### src/rtl/bus_decoder_mux_pkg.sv
// Shared types and default memory map for the data-bus decoder/response mux.
package bus_decoder_mux_pkg;

   typedef enum logic [1:0] {
      ST_IDLE = 2'd0,
      ST_WAIT = 2'd1,
      ST_RESP = 2'd2,
      ST_ERR  = 2'd3
   } state_t;

   localparam int unsigned DEF_ADDR_W   = 32;
   localparam int unsigned DEF_DATA_W   = 32;
   localparam int unsigned DEF_N_SLAVES = 3;

   localparam int unsigned SLV_DMEM  = 0;
   localparam int unsigned SLV_TIMER = 1;
   localparam int unsigned SLV_TBMAN = 2;

   localparam logic [31:0] DMEM_BASE  = 32'h1000_0000;
   localparam logic [31:0] DMEM_MASK  = 32'hF000_0000;
   localparam logic [31:0] TIMER_BASE = 32'h8000_1000;
   localparam logic [31:0] TIMER_MASK = 32'hFFFF_F000;
   localparam logic [31:0] TBMAN_BASE = 32'h8000_F000;
   localparam logic [31:0] TBMAN_MASK = 32'hFFFF_F000;

   // $clog2 that never yields a zero-width vector
   function automatic int unsigned clog2_min1(input int unsigned n);
      return (n <= 2) ? 1 : $clog2(n);
   endfunction

endpackage

### src/rtl/bus_decoder_mux_if.sv
// Core-side and slave-side bus signals of the decoder. The master modport is the
// environment (core plus slave devices); the slave modport is the decoder itself.
interface bus_decoder_mux_if #(
   parameter int unsigned N_SLAVES = 3,
   parameter int unsigned ADDR_W   = 32,
   parameter int unsigned DATA_W   = 32
);
   logic                         m_req;
   logic                         m_we;
   logic [ADDR_W-1:0]            m_addr;
   logic [DATA_W-1:0]            m_wdata;
   logic [DATA_W-1:0]            m_rdata;
   logic                         m_ready;
   logic                         m_err;
   logic [N_SLAVES-1:0]          s_cs_n;
   logic                         s_we;
   logic [ADDR_W-1:0]            s_addr;
   logic [DATA_W-1:0]            s_wdata;
   logic [N_SLAVES*DATA_W-1:0]   s_rdata;
   logic [N_SLAVES-1:0]          s_ready;

   modport master (
      output m_req, m_we, m_addr, m_wdata, s_rdata, s_ready,
      input  m_rdata, m_ready, m_err, s_cs_n, s_we, s_addr, s_wdata
   );

   modport slave (
      input  m_req, m_we, m_addr, m_wdata, s_rdata, s_ready,
      output m_rdata, m_ready, m_err, s_cs_n, s_we, s_addr, s_wdata
   );
endinterface

### src/rtl/bus_decoder_mux_region_match.sv
// Combinational base/mask address match; the lowest-index hit wins.
module bus_region_match #(
   parameter int unsigned                   N_SLAVES = 3,
   parameter int unsigned                   ADDR_W   = 32,
   parameter int unsigned                   SEL_W    = 2,
   parameter logic [N_SLAVES*ADDR_W-1:0]    BASE     = '0,
   parameter logic [N_SLAVES*ADDR_W-1:0]    MASK     = '0
) (
   input  logic [ADDR_W-1:0]   addr,
   output logic [N_SLAVES-1:0] hit,
   output logic [N_SLAVES-1:0] onehot,
   output logic [SEL_W-1:0]    idx
);

   always_comb begin
      hit = '0;
      idx = '0;
      for (int i = 0; i < int'(N_SLAVES); i++) begin
         hit[i] = ((addr & MASK[i*ADDR_W +: ADDR_W]) == BASE[i*ADDR_W +: ADDR_W]);
      end
      for (int i = int'(N_SLAVES) - 1; i >= 0; i--) begin
         if (hit[i]) idx = SEL_W'(i);
      end
   end

   // isolate the lowest set bit
   assign onehot = hit & (~hit + N_SLAVES'(1));

endmodule

### src/rtl/bus_decoder_mux.sv
// Address decoder and response mux between the core data port and N slaves.
// Optional error-address capture enabled by defining BUS_ERR_CAPTURE_EN.
module bus_decoder_mux
   import bus_decoder_mux_pkg::*;
#(
   parameter int unsigned                 N_SLAVES   = DEF_N_SLAVES,
   parameter int unsigned                 ADDR_W     = DEF_ADDR_W,
   parameter int unsigned                 DATA_W     = DEF_DATA_W,
   parameter logic [N_SLAVES*ADDR_W-1:0]  SLAVE_BASE = {TBMAN_BASE, TIMER_BASE, DMEM_BASE},
   parameter logic [N_SLAVES*ADDR_W-1:0]  SLAVE_MASK = {TBMAN_MASK, TIMER_MASK, DMEM_MASK},
   parameter int unsigned                 TIMEOUT    = 15
) (
   input  logic               clk,
   input  logic               rst_n,
   bus_decoder_mux_if.slave   bus
`ifdef BUS_ERR_CAPTURE_EN
   ,
   output logic [ADDR_W-1:0]  err_addr,
   output logic               err_flag,
   input  logic               err_clr
`endif
);

   localparam int unsigned SEL_W = clog2_min1(N_SLAVES);
   localparam int unsigned CNT_W = clog2_min1(TIMEOUT + 1);

   state_t              state;
   logic [SEL_W-1:0]    sel;
   logic [CNT_W-1:0]    cnt;

   logic [N_SLAVES-1:0] hit;
   logic [N_SLAVES-1:0] dec_onehot;
   logic [SEL_W-1:0]    dec_idx;
   logic                any_hit;
   logic                sel_ready;
   logic [DATA_W-1:0]   sel_rdata;
   logic                timed_out;
   logic                err_miss;
   logic                err_tmo;

   bus_region_match #(
      .N_SLAVES (N_SLAVES),
      .ADDR_W   (ADDR_W),
      .SEL_W    (SEL_W),
      .BASE     (SLAVE_BASE),
      .MASK     (SLAVE_MASK)
   ) u_match (
      .addr   (bus.m_addr),
      .hit    (hit),
      .onehot (dec_onehot),
      .idx    (dec_idx)
   );

   assign any_hit   = |hit;
   assign sel_ready = bus.s_ready[sel];
   assign sel_rdata = bus.s_rdata[int'(sel)*DATA_W +: DATA_W];
   assign timed_out = (TIMEOUT != 0) && (cnt == CNT_W'(TIMEOUT - 1));
   assign err_miss  = (state == ST_IDLE) && bus.m_req && !any_hit;
   // a ready in the final WAIT cycle takes precedence over the timeout
   assign err_tmo   = (state == ST_WAIT) && !sel_ready && timed_out;

   always_ff @(posedge clk) begin
      if (!rst_n) begin
         state       <= ST_IDLE;
         sel         <= '0;
         cnt         <= '0;
         bus.s_cs_n  <= '1;
         bus.s_we    <= 1'b0;
         bus.s_addr  <= '0;
         bus.s_wdata <= '0;
         bus.m_ready <= 1'b0;
         bus.m_err   <= 1'b0;
         bus.m_rdata <= '0;
      end else begin
         bus.m_ready <= 1'b0;
         bus.m_err   <= 1'b0;
         unique case (state)
            ST_IDLE: begin
               if (bus.m_req && any_hit) begin
                  sel         <= dec_idx;
                  bus.s_we    <= bus.m_we;
                  bus.s_addr  <= bus.m_addr;
                  bus.s_wdata <= bus.m_wdata;
                  bus.s_cs_n  <= ~dec_onehot;
                  cnt         <= '0;
                  state       <= ST_WAIT;
               end else if (err_miss) begin
                  bus.m_ready <= 1'b1;
                  bus.m_err   <= 1'b1;
                  bus.m_rdata <= '0;
                  state       <= ST_ERR;
               end
            end
            ST_WAIT: begin
               if (sel_ready) begin
                  bus.m_rdata <= sel_rdata;
                  bus.m_ready <= 1'b1;
                  bus.s_cs_n  <= '1;
                  state       <= ST_RESP;
               end else if (err_tmo) begin
                  bus.m_ready <= 1'b1;
                  bus.m_err   <= 1'b1;
                  bus.m_rdata <= '0;
                  bus.s_cs_n  <= '1;
                  state       <= ST_ERR;
               end else begin
                  cnt <= cnt + CNT_W'(1);
               end
            end
            ST_RESP: state <= ST_IDLE;
            ST_ERR:  state <= ST_IDLE;
            default: state <= ST_IDLE;
         endcase
      end
   end

`ifdef BUS_ERR_CAPTURE_EN
   // sticky fault address; a new error beats a simultaneous clear
   always_ff @(posedge clk) begin
      if (!rst_n) begin
         err_addr <= '0;
         err_flag <= 1'b0;
      end else if (err_miss) begin
         err_addr <= bus.m_addr;
         err_flag <= 1'b1;
      end else if (err_tmo) begin
         err_addr <= bus.s_addr;
         err_flag <= 1'b1;
      end else if (err_clr) begin
         err_flag <= 1'b0;
      end
   end
`endif

endmodule

### src/flat_wrapper.sv
// flat-port wrapper written by rule: the top's interface ports become plain ports
module bus_decoder_mux_flat import bus_decoder_mux_pkg::*;
#(
   parameter int unsigned                 N_SLAVES   = DEF_N_SLAVES,
   parameter int unsigned                 ADDR_W     = DEF_ADDR_W,
   parameter int unsigned                 DATA_W     = DEF_DATA_W,
   parameter logic [N_SLAVES*ADDR_W-1:0]  SLAVE_BASE = {TBMAN_BASE, TIMER_BASE, DMEM_BASE},
   parameter logic [N_SLAVES*ADDR_W-1:0]  SLAVE_MASK = {TBMAN_MASK, TIMER_MASK, DMEM_MASK},
   parameter int unsigned                 TIMEOUT    = 15
)
  (clk, rst_n, bus_m_req, bus_m_we, bus_m_addr, bus_m_wdata, bus_s_rdata, bus_s_ready, bus_m_rdata, bus_m_ready, bus_m_err, bus_s_cs_n, bus_s_we, bus_s_addr, bus_s_wdata);
  bus_decoder_mux_if #(.N_SLAVES(N_SLAVES), .ADDR_W(ADDR_W), .DATA_W(DATA_W)) bus_i ();
  input  logic clk;
  input  logic rst_n;
  input wire logic [$bits(bus_i.m_req)-1:0] bus_m_req;
  input wire logic [$bits(bus_i.m_we)-1:0] bus_m_we;
  input wire logic [$bits(bus_i.m_addr)-1:0] bus_m_addr;
  input wire logic [$bits(bus_i.m_wdata)-1:0] bus_m_wdata;
  input wire logic [$bits(bus_i.s_rdata)-1:0] bus_s_rdata;
  input wire logic [$bits(bus_i.s_ready)-1:0] bus_s_ready;
  output wire logic [$bits(bus_i.m_rdata)-1:0] bus_m_rdata;
  output wire logic [$bits(bus_i.m_ready)-1:0] bus_m_ready;
  output wire logic [$bits(bus_i.m_err)-1:0] bus_m_err;
  output wire logic [$bits(bus_i.s_cs_n)-1:0] bus_s_cs_n;
  output wire logic [$bits(bus_i.s_we)-1:0] bus_s_we;
  output wire logic [$bits(bus_i.s_addr)-1:0] bus_s_addr;
  output wire logic [$bits(bus_i.s_wdata)-1:0] bus_s_wdata;
  assign bus_i.m_req = bus_m_req;
  assign bus_i.m_we = bus_m_we;
  assign bus_i.m_addr = bus_m_addr;
  assign bus_i.m_wdata = bus_m_wdata;
  assign bus_i.s_rdata = bus_s_rdata;
  assign bus_i.s_ready = bus_s_ready;
  assign bus_m_rdata = bus_i.m_rdata;
  assign bus_m_ready = bus_i.m_ready;
  assign bus_m_err = bus_i.m_err;
  assign bus_s_cs_n = bus_i.s_cs_n;
  assign bus_s_we = bus_i.s_we;
  assign bus_s_addr = bus_i.s_addr;
  assign bus_s_wdata = bus_i.s_wdata;
  bus_decoder_mux #(.N_SLAVES(N_SLAVES), .ADDR_W(ADDR_W), .DATA_W(DATA_W), .SLAVE_BASE(SLAVE_BASE), .SLAVE_MASK(SLAVE_MASK), .TIMEOUT(TIMEOUT)) u_core (.clk(clk), .rst_n(rst_n), .bus(bus_i));
endmodule
### config.mk
export PLATFORM = ihp-sg13g2
export DESIGN_NAME = bus_decoder_mux_flat
export DESIGN_NICKNAME = d
export VERILOG_FILES = /design/src/rtl/bus_decoder_mux_pkg.sv /design/src/rtl/bus_decoder_mux_if.sv /design/src/rtl/bus_decoder_mux_region_match.sv /design/src/rtl/bus_decoder_mux.sv /design/src/flat_wrapper.sv
export SDC_FILE = /design/constraint.sdc
export NUM_CORES = 1
export LEC_CHECK = 0
export BUFFER_PORTS_ARGS = -buffer_cell sg13g2_buf_2
export CORE_MARGIN = 17
export CORE_UTILIZATION = 49
export CTS_CLUSTER_DIAMETER = 150
export DETAILED_ROUTE_END_ITERATION = 10
export PLACE_DENSITY = 0.82
export REMOVE_ABC_BUFFERS = 1
export SETUP_SLACK_MARGIN = 0.2
export SYNTH_ARGS = -nofsm -noshare
export SYNTH_HDL_FRONTEND = slang
export SYNTH_SLANG_ARGS = --single-unit
export TNS_END_PERCENT = 1
### constraint.sdc
create_clock -name clk -period 1.65 [get_ports clk]
set_clock_uncertainty 0.1 [all_clocks]
set_input_delay 0.165 -clock clk [delete_from_list [all_inputs] [get_ports clk]]
set_output_delay 0.165 -clock clk [all_outputs]
set_load 0.02 [all_outputs]
==> flow_metrics.py, run 1 <==
metrics = {
    "routing": {
        "route.detailed.drc": 0,
        "drt_iter0_drc": 448,
        "final_antenna_net_count": 0,
        "firstDrtPassIters": 4,
        "total_detailed_routing_wirelength_mm": 30.2,
        "routed-wl-metal4_mm": 1.14,
        "wire_per_inst_um": 28.3,
        "metal2_length_mm": 15.4,
        "wl_metal3_mm": 13.7,
        "num_vias": 6057,
        "vias_per_cell": 5.67,
    },
    "global_route": {
        "antenna_violations_before_repair": 0,
        "gr-usage-all-layers": 0.126,
        "grt_pass1_vias": 6279,
        "maximum_number_of_pins_on_one_net_before_global_route_repair": 17,
        "overflow": 0,
        "grt_pass1_wl_mm": 44.8,
    },
    "final_layout": {
        "regArea_um2": 5390,
        "layout_common_cells": "287 x sg13g2_buf_2, 110 x sg13g2_tiehi, 109 x sg13g2_dfrbpq_1, 67 x sg13g2_nand2_1, 67 x sg13g2_nand4_1",
        "finalInstanceArea_um2": 15500,
        "antenna-diode-count": 0,
        "layout-drive-gt1-share": 0.312,
        "leading_cell_type_in_the_layout_fill_and_taps_excluded": "sg13g2_buf_2",
        "synthToLayoutAreaGrowth_pct": 53.5,
        "nFillCells": 779,
        "multiInputGateArea_um2": 4080,
        "layout.nets": 1235,
        "layout.cells.non_filler": 1068,
    },
    "place": {
        "postPlaceCellArea_um2": 13700,
        "placed_cells_incl_taps": 985,
        "dp_hpwl_mm": 21.6,
        "place.gp.congestion": 0.585,
        "io_buffer_count": 268,
    },
    "clock_network": {
        "cts_tree": "done",
        "cts.sink_count": 110,
        "htree_num_levels": 4,
        "clk_root_buffer_cell": "sg13g2_buf_8",
        "path_clk_slew_ps": 30,
        "numCtsBuffers": 17,
        "cts.path.max_buffers": 2,
        "insertion_delay_ps": 300,
    },
    "timing": {
        "period_needed_ps": 1390,
        "setup_viol": 0,
        "worst_slew_margin_rel": 0.905,
        "tns_ps": 0,
        "maxClockFrequency_ghz": 0.718,
        "fin_hold_ws_ps": 29.1,
        "total_count_of_hold_check_failures_in_the_final_report": 0,
        "unrepaired_setup_endpoints_after_global_routing": "yes",
        "worst_slew_pin_slew_ps": 237,
        "fanout_violations": 1,
        "timing.final.max_slew_violations": 0,
        "post-route-period-util": 0.844,
    },
    "setup_path": {
        "reg2reg_setup_slack_ps": 260,
        "critPathLaunchType": "flop",
        "rr_worst_depth": 7,
        "critPathArrivalTime_ps": 1440,
        "r2r_start": "u_core.state[0]$_SDFFE_PN0P_",
        "critical_path.endpoint_type": "flop",
        "crit_type": "flop to flop",
        "cp_data_required_time_ps": 1700,
        "worst_r2r_end": "u_core.bus.s_addr[11]$_SDFFE_PN0P_",
        "timing.critical_path.fanout_max": 7,
    },
    "power": {
        "internal_power_w": 0.00541,
        "power.total_w": 0.00643,
        "vdd.ir_drop.worst_mv": 7.32,
        "cellPowerDensity_nw_per_um2": 415,
        "power_leakage_nw": 421,
        "power.clock.fraction": 0.342,
        "switching_power_as_a_share_of_total_power": 0.159,
        "power.share.combinational": 0.086,
        "seq_power_share": 0.572,
        "switching_power_w": 0.00102,
    },
    "outcome": {
        "violations": "max-fanout violations",
        "status": "finished, violations left",
    },
    "hold_path": {
        "hold_start": "bus_m_addr[12]",
        "hold_depth": 3,
        "hold_path_end": "u_core.bus.s_addr[12]$_SDFFE_PN0P_",
        "min-delay-path-class": "primary input to flop",
    },
    "floorplan": {
        "well_tap_count": 0,
        "die_width_um": 178,
        "floorplan.die_area_um2": 31500,
        "die_y_um": 178,
        "floorplan.initialDensity": 0.505,
        "design.core.area_um2": 20000,
        "boundaryPins": 269,
        "row_count": 37,
    },
    "logic_synthesis": {
        "synth.distinct_cells": 27,
        "postSynthAreaPerCell_um2": 17.6,
        "yosysSeqAreaShare": 0.533,
        "synth.mux.area_fraction": 0.0629,
        "synth-seq-cells": 110,
        "synth_comb_area_leader": "simple AND/OR/NAND/NOR gates",
        "synth-warning-count": 1,
        "synth_area_um2": 10100,
        "post_synth_xor_area_fraction": 0,
        "yosys.area_share.simple": 0.193,
        "ys.flop_type": "sg13g2_dfrbpq_1",
        "post_synthesis_cell_count": 574,
        "compound_cell_area_share_of_the_yosys_netlist": 0.147,
    },
    "run": {
        "maxCapViolations": 0,
    },
}
kinds of logic after synthesis:
| family | after synthesis |
|---|---|
| other cells | 1 |
| mux | 35 |
| flops | 110 |
| compound gates | 142 |
| simple gates | 217 |
| buf+inv | 69 |
power groups by stage:
stage | Combinational, W | Sequential [W] | Clock (W)
floorplan | 0.000139 | 0.00373 | 0
detailed placement | 0.000432 | 0.00371 | 0
global route | 0.000596 | 0.00368 | 0.00232
CTS | 0.000524 | 0.00368 | 0.00222
global placement | 0.000426 | 0.00371 | 0
finish | 0.000554 | 0.00368 | 0.00220
synth_stat cells (2+ instances only):
library cell     number  area [µm²]
sg13g2_nand3_1        5        45.4
sg13g2_inv_1          8        43.5
sg13g2_nand2_1       67         486
sg13g2_mux2_1        35         635
sg13g2_nor3_1         4        36.3
sg13g2_buf_4          2        29.0
sg13g2_and2_1         6        54.4
sg13g2_buf_8          7         165
sg13g2_buf_1         38         276
sg13g2_dfrbpq_1     110        5390
sg13g2_a22oi_1       34         369
sg13g2_or4_1          3        43.5
sg13g2_nor2b_1        4        36.3
sg13g2_nor4_1         5        54.4
sg13g2_nor2_1        38         276
sg13g2_and3_1         4        50.8
sg13g2_o21ai_1       63         572
sg13g2_a21o_1        35         445
sg13g2_buf_2         14         127
sg13g2_nand2b_1       7        63.5
sg13g2_or2_1          5        45.4
sg13g2_nand4_1       67         729
sg13g2_a21oi_1        9        81.6
per-layer routing:
metal   part of all wire  global-route usage  vias to the layer above
Metal4             0.038             0.00587                        3
Metal3              0.45               0.196                      178
Metal1                 -                   -                     3042
Metal5           0.00030                   0                        -
Metal2              0.51               0.315                     2834
final cells by class:
| cell class | instances | area share |
|---|---|---|
| tie cells | 110 | 0.0515 |
| flip-flops and latches | 110 | 0.347 |
| clock buffers | 17 | 0.0483 |
| clock inverters | 2 | 0.000702 |
| inverters | 8 | 0.00281 |
| repair buffers | 427 | 0.287 |
| multi-input cells | 394 | 0.263 |
metrics by stage:
step / utilization / setup slack [ps]
6_report: 0.775 / 258
5_1_grt: 0.775 / 162
4_1_cts: 0.773 / 201
3_5_place_dp: 0.685 / 33.1
3_3_place_gp: 0.685 / 53.5
2_1_floorplan: - / -1490
timing repair:
item,4_1_cts,5_1_grt
setup buffers,2,1
gates resized for setup,0,10
cloned,0,0
pin swaps,1,7
hold endpoints to repair,61,0
setup endpoints to repair,32,99
hold buffers,61,0
state kept, by name, indices dropped and copies added (netlist names):
name                count
u_core.bus.m_rdata     32
u_core.bus.s_cs_n       3
u_core.bus.s_wdata     32
u_core.bus.s_we         1
u_core.bus.m_ready      1
u_core.bus.m_err        1
u_core.sel              2
u_core.cnt              4
u_core.bus.s_addr      32
u_core.state            2
critical path: stages, from the launching register on:
cell and delay [ps]:
sg13g2_dfrbpq_1 200, sg13g2_nand2b_2 130, sg13g2_or4_1 180, sg13g2_or4_1 180, sg13g2_and2_2 110, sg13g2_buf_4 110, sg13g2_buf_2 100, sg13g2_o21ai_1 130
worst max-delay path by stage:
stage                                          endpoint  cells after the start  slack (ps)                         start
floorplan            u_core.bus.m_rdata[0]$_SDFFE_PN0P_                      5       -1490    u_core.sel[0]$_SDFFE_PN0P_
global placement    u_core.bus.m_rdata[16]$_SDFFE_PN0P_                      9          50                bus_m_addr[16]
detailed placement  u_core.bus.m_rdata[28]$_SDFFE_PN0P_                      9          30                bus_m_addr[16]
CTS                  u_core.bus.m_rdata[5]$_SDFFE_PN0P_                      8         200    u_core.sel[0]$_SDFFE_PN0P_
global route        u_core.bus.m_rdata[13]$_SDFFE_PN0P_                      7         160    u_core.sel[0]$_SDFFE_PN0P_
finish               u_core.bus.s_addr[11]$_SDFFE_PN0P_                      7         260  u_core.state[0]$_SDFFE_PN0P_
Note: power is estimated with default switching activity, not from simulation.
==> run 2: changes to the inputs <==
==> constraint.sdc (replaced) <==
create_clock -name clk -period 1.5 [get_ports clk]
set_clock_uncertainty 0.1 [all_clocks]
set_input_delay 0.15 -clock clk [delete_from_list [all_inputs] [get_ports clk]]
set_output_delay 0.15 -clock clk [all_outputs]
set_load 0.02 [all_outputs]
==> run 2 against run 1 <==
  * Final cell count grew 1.8%
  * Sequential power grew 10%
  * Global-route usage shrank 0.17 points
  * First-iteration DRC count shrank 21%
  * Register-to-register slack lost 150 ps
  * Critical path type unchanged
  * Non-clock buffer count grew 19
  * Largest cell class unchanged
  * Critical path depth is the same
  * The flow still finishes with violations (max-fanout violations)
  * Routed wire length shrank 2.0%
  * Maximum frequency shrank 0.34%
==> flow_metrics.py, run 2 (synthesis gave the netlist of run 1 again) <==
metrics = {
    "timing": {
        "timing.final.max_slew_violations": 0,
        "maxClockFrequency_ghz": 0.716,
        "unrepaired_setup_endpoints_after_global_routing": "yes",
        "post-route-period-util": 0.931,
        "worst_slew_pin_slew_ps": 287,
        "tns_ps": 0,
        "setup_viol": 0,
        "total_count_of_hold_check_failures_in_the_final_report": 0,
        "worst_slew_margin_rel": 0.885,
        "fanout_violations": 1,
        "period_needed_ps": 1400,
    },
    "floorplan": {
        "well_tap_count": 0,
        "floorplan.die_area_um2": 31500,
        "die_y_um": 178,
        "floorplan.initialDensity": 0.505,
        "die_width_um": 178,
        "design.core.area_um2": 20000,
        "row_count": 37,
        "boundaryPins": 269,
    },
    "clock_network": {
        "insertion_delay_ps": 290,
        "htree_num_levels": 4,
        "clk_root_buffer_cell": "sg13g2_buf_8",
        "numCtsBuffers": 17,
        "cts.path.max_buffers": 2,
        "path_clk_slew_ps": 30,
        "cts.sink_count": 110,
        "cts_tree": "done",
    },
    "final_layout": {
        "layout.nets": 1254,
        "layout-drive-gt1-share": 0.311,
        "synthToLayoutAreaGrowth_pct": 55.3,
        "finalInstanceArea_um2": 15700,
        "layout_common_cells": "280 x sg13g2_buf_2, 110 x sg13g2_tiehi, 108 x sg13g2_dfrbpq_1, 76 x sg13g2_buf_1",
        "leading_cell_type_in_the_layout_fill_and_taps_excluded": "sg13g2_buf_2",
        "finish.utilization": 0.785,
        "antenna-diode-count": 0,
        "registers_with_the_most_flip_flops": "u_core.bus.m_rdata x32, u_core.bus.s_addr x32, u_core.bus.s_wdata x32",
        "nFillCells": 773,
    },
    "global_route": {
        "grt_pass1_wl_mm": 44.4,
        "antenna_violations_before_repair": 0,
        "gr-usage-all-layers": 0.124,
        "overflow": 0,
        "maximum_number_of_pins_on_one_net_before_global_route_repair": 17,
        "grt_pass1_vias": 6190,
    },
    "place": {
        "dp_hpwl_mm": 21.8,
        "postPlaceCellArea_um2": 13900,
        "place.gp.congestion": 0.598,
        "io_buffer_count": 268,
    },
    "setup_path": {
        "critPathArrivalTime_ps": 1440,
        "critical_path.endpoint_type": "flop",
        "timing.critical_path.fanout_max": 7,
        "cp_data_required_time_ps": 1550,
        "crit_type": "flop to flop",
        "critPathLaunchType": "flop",
    },
    "power": {
        "cellPowerDensity_nw_per_um2": 452,
        "power.total_w": 0.00709,
        "power.share.combinational": 0.087,
        "power.clock.fraction": 0.342,
        "internal_power_w": 0.00596,
        "power_leakage_nw": 411,
        "seq_power_share": 0.571,
        "switching_power_as_a_share_of_total_power": 0.159,
        "vdd.ir_drop.worst_mv": 5.99,
        "switching_power_w": 0.00113,
    },
    "routing": {
        "final_antenna_net_count": 0,
        "drt_iter0_drc": 356,
        "firstDrtPassIters": 5,
        "wire_per_inst_um": 27.3,
        "route.detailed.drc": 0,
        "total_detailed_routing_wirelength_mm": 29.6,
        "vias_per_cell": 5.54,
        "num_vias": 6021,
    },
    "hold_path": {
        "min-delay-path-class": "primary input to flop",
    },
    "outcome": {
        "violations": "max-fanout violations",
        "status": "finished, violations left",
    },
    "run": {
        "maxCapViolations": 0,
    },
}
[run 2: cell types whose count changed in the layout (fill, tap and decap cells not counted), moves of 2 or more]
cell	change
sg13g2_dlygate4sd3_1	-4
sg13g2_buf_1	+22
sg13g2_buf_8	+2
sg13g2_buf_4	+6
sg13g2_buf_2	-7
[run 2: final cells by class]
type                       count  area [µm²]  area share
clock buffer                  17         749      0.0477
sequential                   110        5390       0.344
inverter                       8        43.5     0.00277
multi-input combinational    394        4090       0.261
timing repair buffer         446        4610       0.294
tie                          110         798      0.0509
clock inverter                 2        10.9    0.000694
[run 2: stage by stage]
stage          setup slack [ps]  hold WS, ps  instances
6_report                    103         6.19       1087
3_3_place_gp               -251          171       1008
4_1_cts                     138         1.18       1085
3_5_place_dp               -249          172       1008
2_1_floorplan             -1640          115        622
5_1_grt                    42.6         3.01       1087
[run 2: path summary, 6_finish.rpt]
path	slack, ps	depth (start not counted)	start	to
min	6	4	bus_m_addr[16]	u_core.bus.s_addr[16]$_SDFFE_PN0P_
max	100	7	u_core.state[0]$_SDFFE_PN0P_	u_core.bus.s_addr[25]$_SDFFE_PN0P_
max reg2reg	100	7	u_core.state[0]$_SDFFE_PN0P_	u_core.bus.s_addr[25]$_SDFFE_PN0P_
min reg2reg	190	2	u_core.bus.s_wdata[25]$_SDFFE_PN0P_	u_core.bus.s_wdata[25]$_SDFFE_PN0P_
[run 2: metal layers]
| metal | wire length, µm | up-vias | part of all wire | global-route usage |
|---|---|---|---|---|
| Metal5 | 16 | - | 0.00054 | 0 |
| Metal4 | 1330 | 4 | 0.045 | 0.00415 |
| Metal3 | 13500 | 221 | 0.46 | 0.197 |
| Metal2 | 14800 | 2723 | 0.50 | 0.308 |
| Metal1 | - | 3073 | - | - |
[run 2: power groups by stage]
| stage | sequential (W) | clock [W] | combinational, W |
|---|---|---|---|
| floorplan | 0.00411 | 0 | 0.000153 |
| global placement | 0.00408 | 0 | 0.000483 |
| detailed placement | 0.00408 | 0 | 0.000492 |
| CTS | 0.00405 | 0.00245 | 0.000587 |
| global route | 0.00405 | 0.00256 | 0.000664 |
| finish | 0.00405 | 0.00243 | 0.000614 |
[run 2: critical path, stage by stage, from the launching register on]
cell,delay (ps)
sg13g2_dfrbpq_2,190
sg13g2_nand2b_1,100
sg13g2_or4_1,190
sg13g2_or4_1,230
sg13g2_and2_2,130
sg13g2_buf_4,100
sg13g2_buf_4,90
sg13g2_o21ai_1,120
[run 2: timing repair]
item	in CTS	in global routing
endpoints found under the setup margin	106	108
hold buffers	56	1
gates cloned	0	0
setup buffers	2	1
gates resized for setup	11	5
hold endpoints to repair	55	1
pin swaps	5	6
==> run 3: changes to the inputs <==
--- a/config.mk
+++ b/config.mk
@@ -6,13 +6,13 @@
 export NUM_CORES = 1
 export LEC_CHECK = 0
 export BUFFER_PORTS_ARGS = -buffer_cell sg13g2_buf_2
-export CORE_MARGIN = 17
+export CORE_MARGIN = 20
 export CORE_UTILIZATION = 49
 export CTS_CLUSTER_DIAMETER = 150
 export DETAILED_ROUTE_END_ITERATION = 10
 export PLACE_DENSITY = 0.82
 export REMOVE_ABC_BUFFERS = 1
-export SETUP_SLACK_MARGIN = 0.2
+export SETUP_SLACK_MARGIN = 0.02
 export SYNTH_ARGS = -nofsm -noshare
 export SYNTH_HDL_FRONTEND = slang
 export SYNTH_SLANG_ARGS = --single-unit
==> run 3 against run 2 <==
  * The flow still finishes with violations (max-fanout violations)
  * Flip-flop and latch count unchanged
  * Maximum frequency down 3.3%
  * Worst hold slack better by 19 ps
  * Critical endpoint is now u_core.bus.s_wdata[0]$_SDFFE_PN0P_
  * Largest power group unchanged
==> flow_metrics.py, run 3 (synthesis gave the netlist of run 1 again) <==
metrics = {
    "final_layout": {
        "multiInputGateArea_um2": 4070,
        "layout_common_cells": "289 x sg13g2_buf_2, 110 x sg13g2_tiehi, 109 x sg13g2_dfrbpq_1, 79 x sg13g2_buf_1",
        "layout-drive-gt1-share": 0.303,
        "layout.nets": 1255,
        "synthToLayoutAreaGrowth_pct": 54.1,
        "leading_cell_type_in_the_layout_fill_and_taps_excluded": "sg13g2_buf_2",
        "regArea_um2": 5390,
        "registers_with_the_most_flip_flops": "u_core.bus.m_rdata x32, u_core.bus.s_addr x32, u_core.bus.s_wdata x32",
        "antenna-diode-count": 0,
        "nFillCells": 771,
        "finalInstanceArea_um2": 15600,
    },
    "clock_network": {
        "cts.sink_count": 110,
        "path_clk_slew_ps": 30,
        "numCtsBuffers": 17,
        "cts_tree": "done",
        "clk_root_buffer_cell": "sg13g2_buf_8",
        "insertion_delay_ps": 290,
        "htree_num_levels": 4,
        "cts.path.max_buffers": 2,
    },
    "timing": {
        "worst_slew_margin_rel": 0.884,
        "worst_slew_pin_slew_ps": 291,
        "total_count_of_hold_check_failures_in_the_final_report": 0,
        "timing.final.max_slew_violations": 0,
        "setup_viol": 0,
        "period_needed_ps": 1450,
        "post-route-period-util": 0.963,
        "fin_hold_ws_ps": 25.6,
        "maxClockFrequency_ghz": 0.692,
        "unrepaired_setup_endpoints_after_global_routing": "yes",
        "layout_setup_ws_ps": 54.8,
        "fanout_violations": 1,
    },
    "run": {
        "maxCapViolations": 0,
    },
    "routing": {
        "total_detailed_routing_wirelength_mm": 30.9,
        "metal2_length_mm": 14.7,
        "wl_metal3_mm": 14.6,
        "drt_iter0_drc": 360,
        "vias_per_cell": 5.71,
        "wire_per_inst_um": 28.4,
        "final_antenna_net_count": 0,
        "routed-wl-metal4_mm": 1.59,
        "firstDrtPassIters": 4,
        "route.detailed.drc": 0,
        "num_vias": 6210,
    },
    "setup_path": {
        "critical_path.endpoint_type": "flop",
        "reg2reg_setup_slack_ps": 50,
        "crit_path_max_incr_delay_ps": 250,
        "cp_data_required_time_ps": 1550,
        "timing.critical_path.max_delay_family": "simple AND/OR/NAND/NOR gates",
        "timing.critical_path.fanout_max": 7,
        "critical_path.cell_chain": "nand2b_1 > or4_1 > or4_1 > and2_2 > buf_4 > buf_4 > o21ai_1",
        "critPathArrivalTime_ps": 1490,
        "critPathBufInv": 2,
        "crit_type": "flop to flop",
        "timing.critical_path.slowest_stage_cell": "sg13g2_or4_1",
        "critPathLaunchType": "flop",
    },
    "global_route": {
        "overflow": 0,
        "gr-usage-all-layers": 0.121,
        "grt_pass1_vias": 6339,
        "antenna_violations_before_repair": 0,
        "maximum_number_of_pins_on_one_net_before_global_route_repair": 17,
        "grt_pass1_wl_mm": 45.9,
    },
    "place": {
        "place_worst_setup_slack_ps": -260,
        "io_buffer_count": 268,
        "place.gp.congestion": 0.626,
        "postPlaceCellArea_um2": 13800,
        "dp_hpwl_mm": 22.5,
    },
    "floorplan": {
        "well_tap_count": 0,
        "design.core.area_um2": 20000,
        "die_width_um": 184,
        "floorplan.initialDensity": 0.505,
        "die_y_um": 184,
        "row_count": 37,
        "boundaryPins": 269,
        "floorplan.die_area_um2": 33700,
    },
    "outcome": {
        "status": "finished, violations left",
        "violations": "max-fanout violations",
    },
    "power": {
        "switching_power_w": 0.00113,
        "vdd.ir_drop.worst_mv": 20.2,
        "seq_power_share": 0.572,
        "power_leakage_nw": 418,
        "switching_power_as_a_share_of_total_power": 0.160,
        "power.clock.fraction": 0.343,
        "power.total_w": 0.00708,
        "internal_power_w": 0.00595,
        "power.share.combinational": 0.085,
        "cellPowerDensity_nw_per_um2": 454,
    },
    "hold_path": {
        "min-delay-path-class": "primary input to flop",
    },
}
run 3: cell types whose count changed in the layout (fill, tap and decap cells not counted), moves of 2 or more:
cell                  previous run  this run
sg13g2_buf_1                    76        79
sg13g2_buf_2                   280       289
sg13g2_buf_4                    21        16
sg13g2_buf_8                    13         4
sg13g2_dlygate4sd3_1            57        59
run 3: final cells by class:
class	instances	area share
Sequential cell	110	0.346
Timing Repair Buffer	447	0.289
Multi-Input combinational cell	394	0.261
Tie cell	110	0.0513
Clock buffer	17	0.0481
Inverter	8	0.00280
Clock inverter	2	0.000699
run 3: final timing paths:
kind | from | depth (start not counted) | to
worst min-delay path | bus_m_addr[12] | 3 | u_core.bus.s_addr[12]$_SDFFE_PN0P_
worst min register to register | u_core.bus.s_wdata[18]$_SDFFE_PN0P_ | 2 | u_core.bus.s_wdata[18]$_SDFFE_PN0P_
worst max-delay path | u_core.state[0]$_SDFFE_PN0P_ | 7 | u_core.bus.s_wdata[0]$_SDFFE_PN0P_
worst max register to register | u_core.state[0]$_SDFFE_PN0P_ | 7 | u_core.bus.s_wdata[0]$_SDFFE_PN0P_
run 3: metrics by stage:
stage           util  cells  TNS, ps
6_report       0.778   1088        0
5_1_grt        0.778   1088     -222
4_1_cts        0.775   1087        0
3_5_place_dp   0.688   1009   -21600
3_3_place_gp   0.688   1009   -19910
2_1_floorplan      -    622  -123200
run 3: power by group through the flow:
| stage | logic, W | registers [W] | clock network (W) |
|---|---|---|---|
| 3_3_place_gp | 0.000468 | 0.00408 | 0 |
| 6_report | 0.000605 | 0.00405 | 0.00242 |
| 5_1_grt | 0.000652 | 0.00405 | 0.00256 |
| 3_5_place_dp | 0.000475 | 0.00408 | 0 |
| 4_1_cts | 0.000571 | 0.00405 | 0.00245 |
| 2_1_floorplan | 0.000153 | 0.00411 | 0 |
run 3: worst min-delay path: stages:
cell and delay [ps]:
sg13g2_buf_2 60, sg13g2_and2_1 70, sg13g2_mux2_1 100
run 3: timing repair:
action                     in CTS  in global routing
setup endpoints to repair       0                 89
resized for setup               0                 16
setup buffers                   0                  1
hold endpoints to repair       59                  0
hold buffers                   59                  0
run 3: routing by layer:
metal,part of all wire,vias up,track usage
Metal5,0.00055,-,0
Metal4,0.052,4,0.00603
Metal3,0.47,260,0.199
Metal2,0.47,2858,0.291
Metal1,-,3088,-
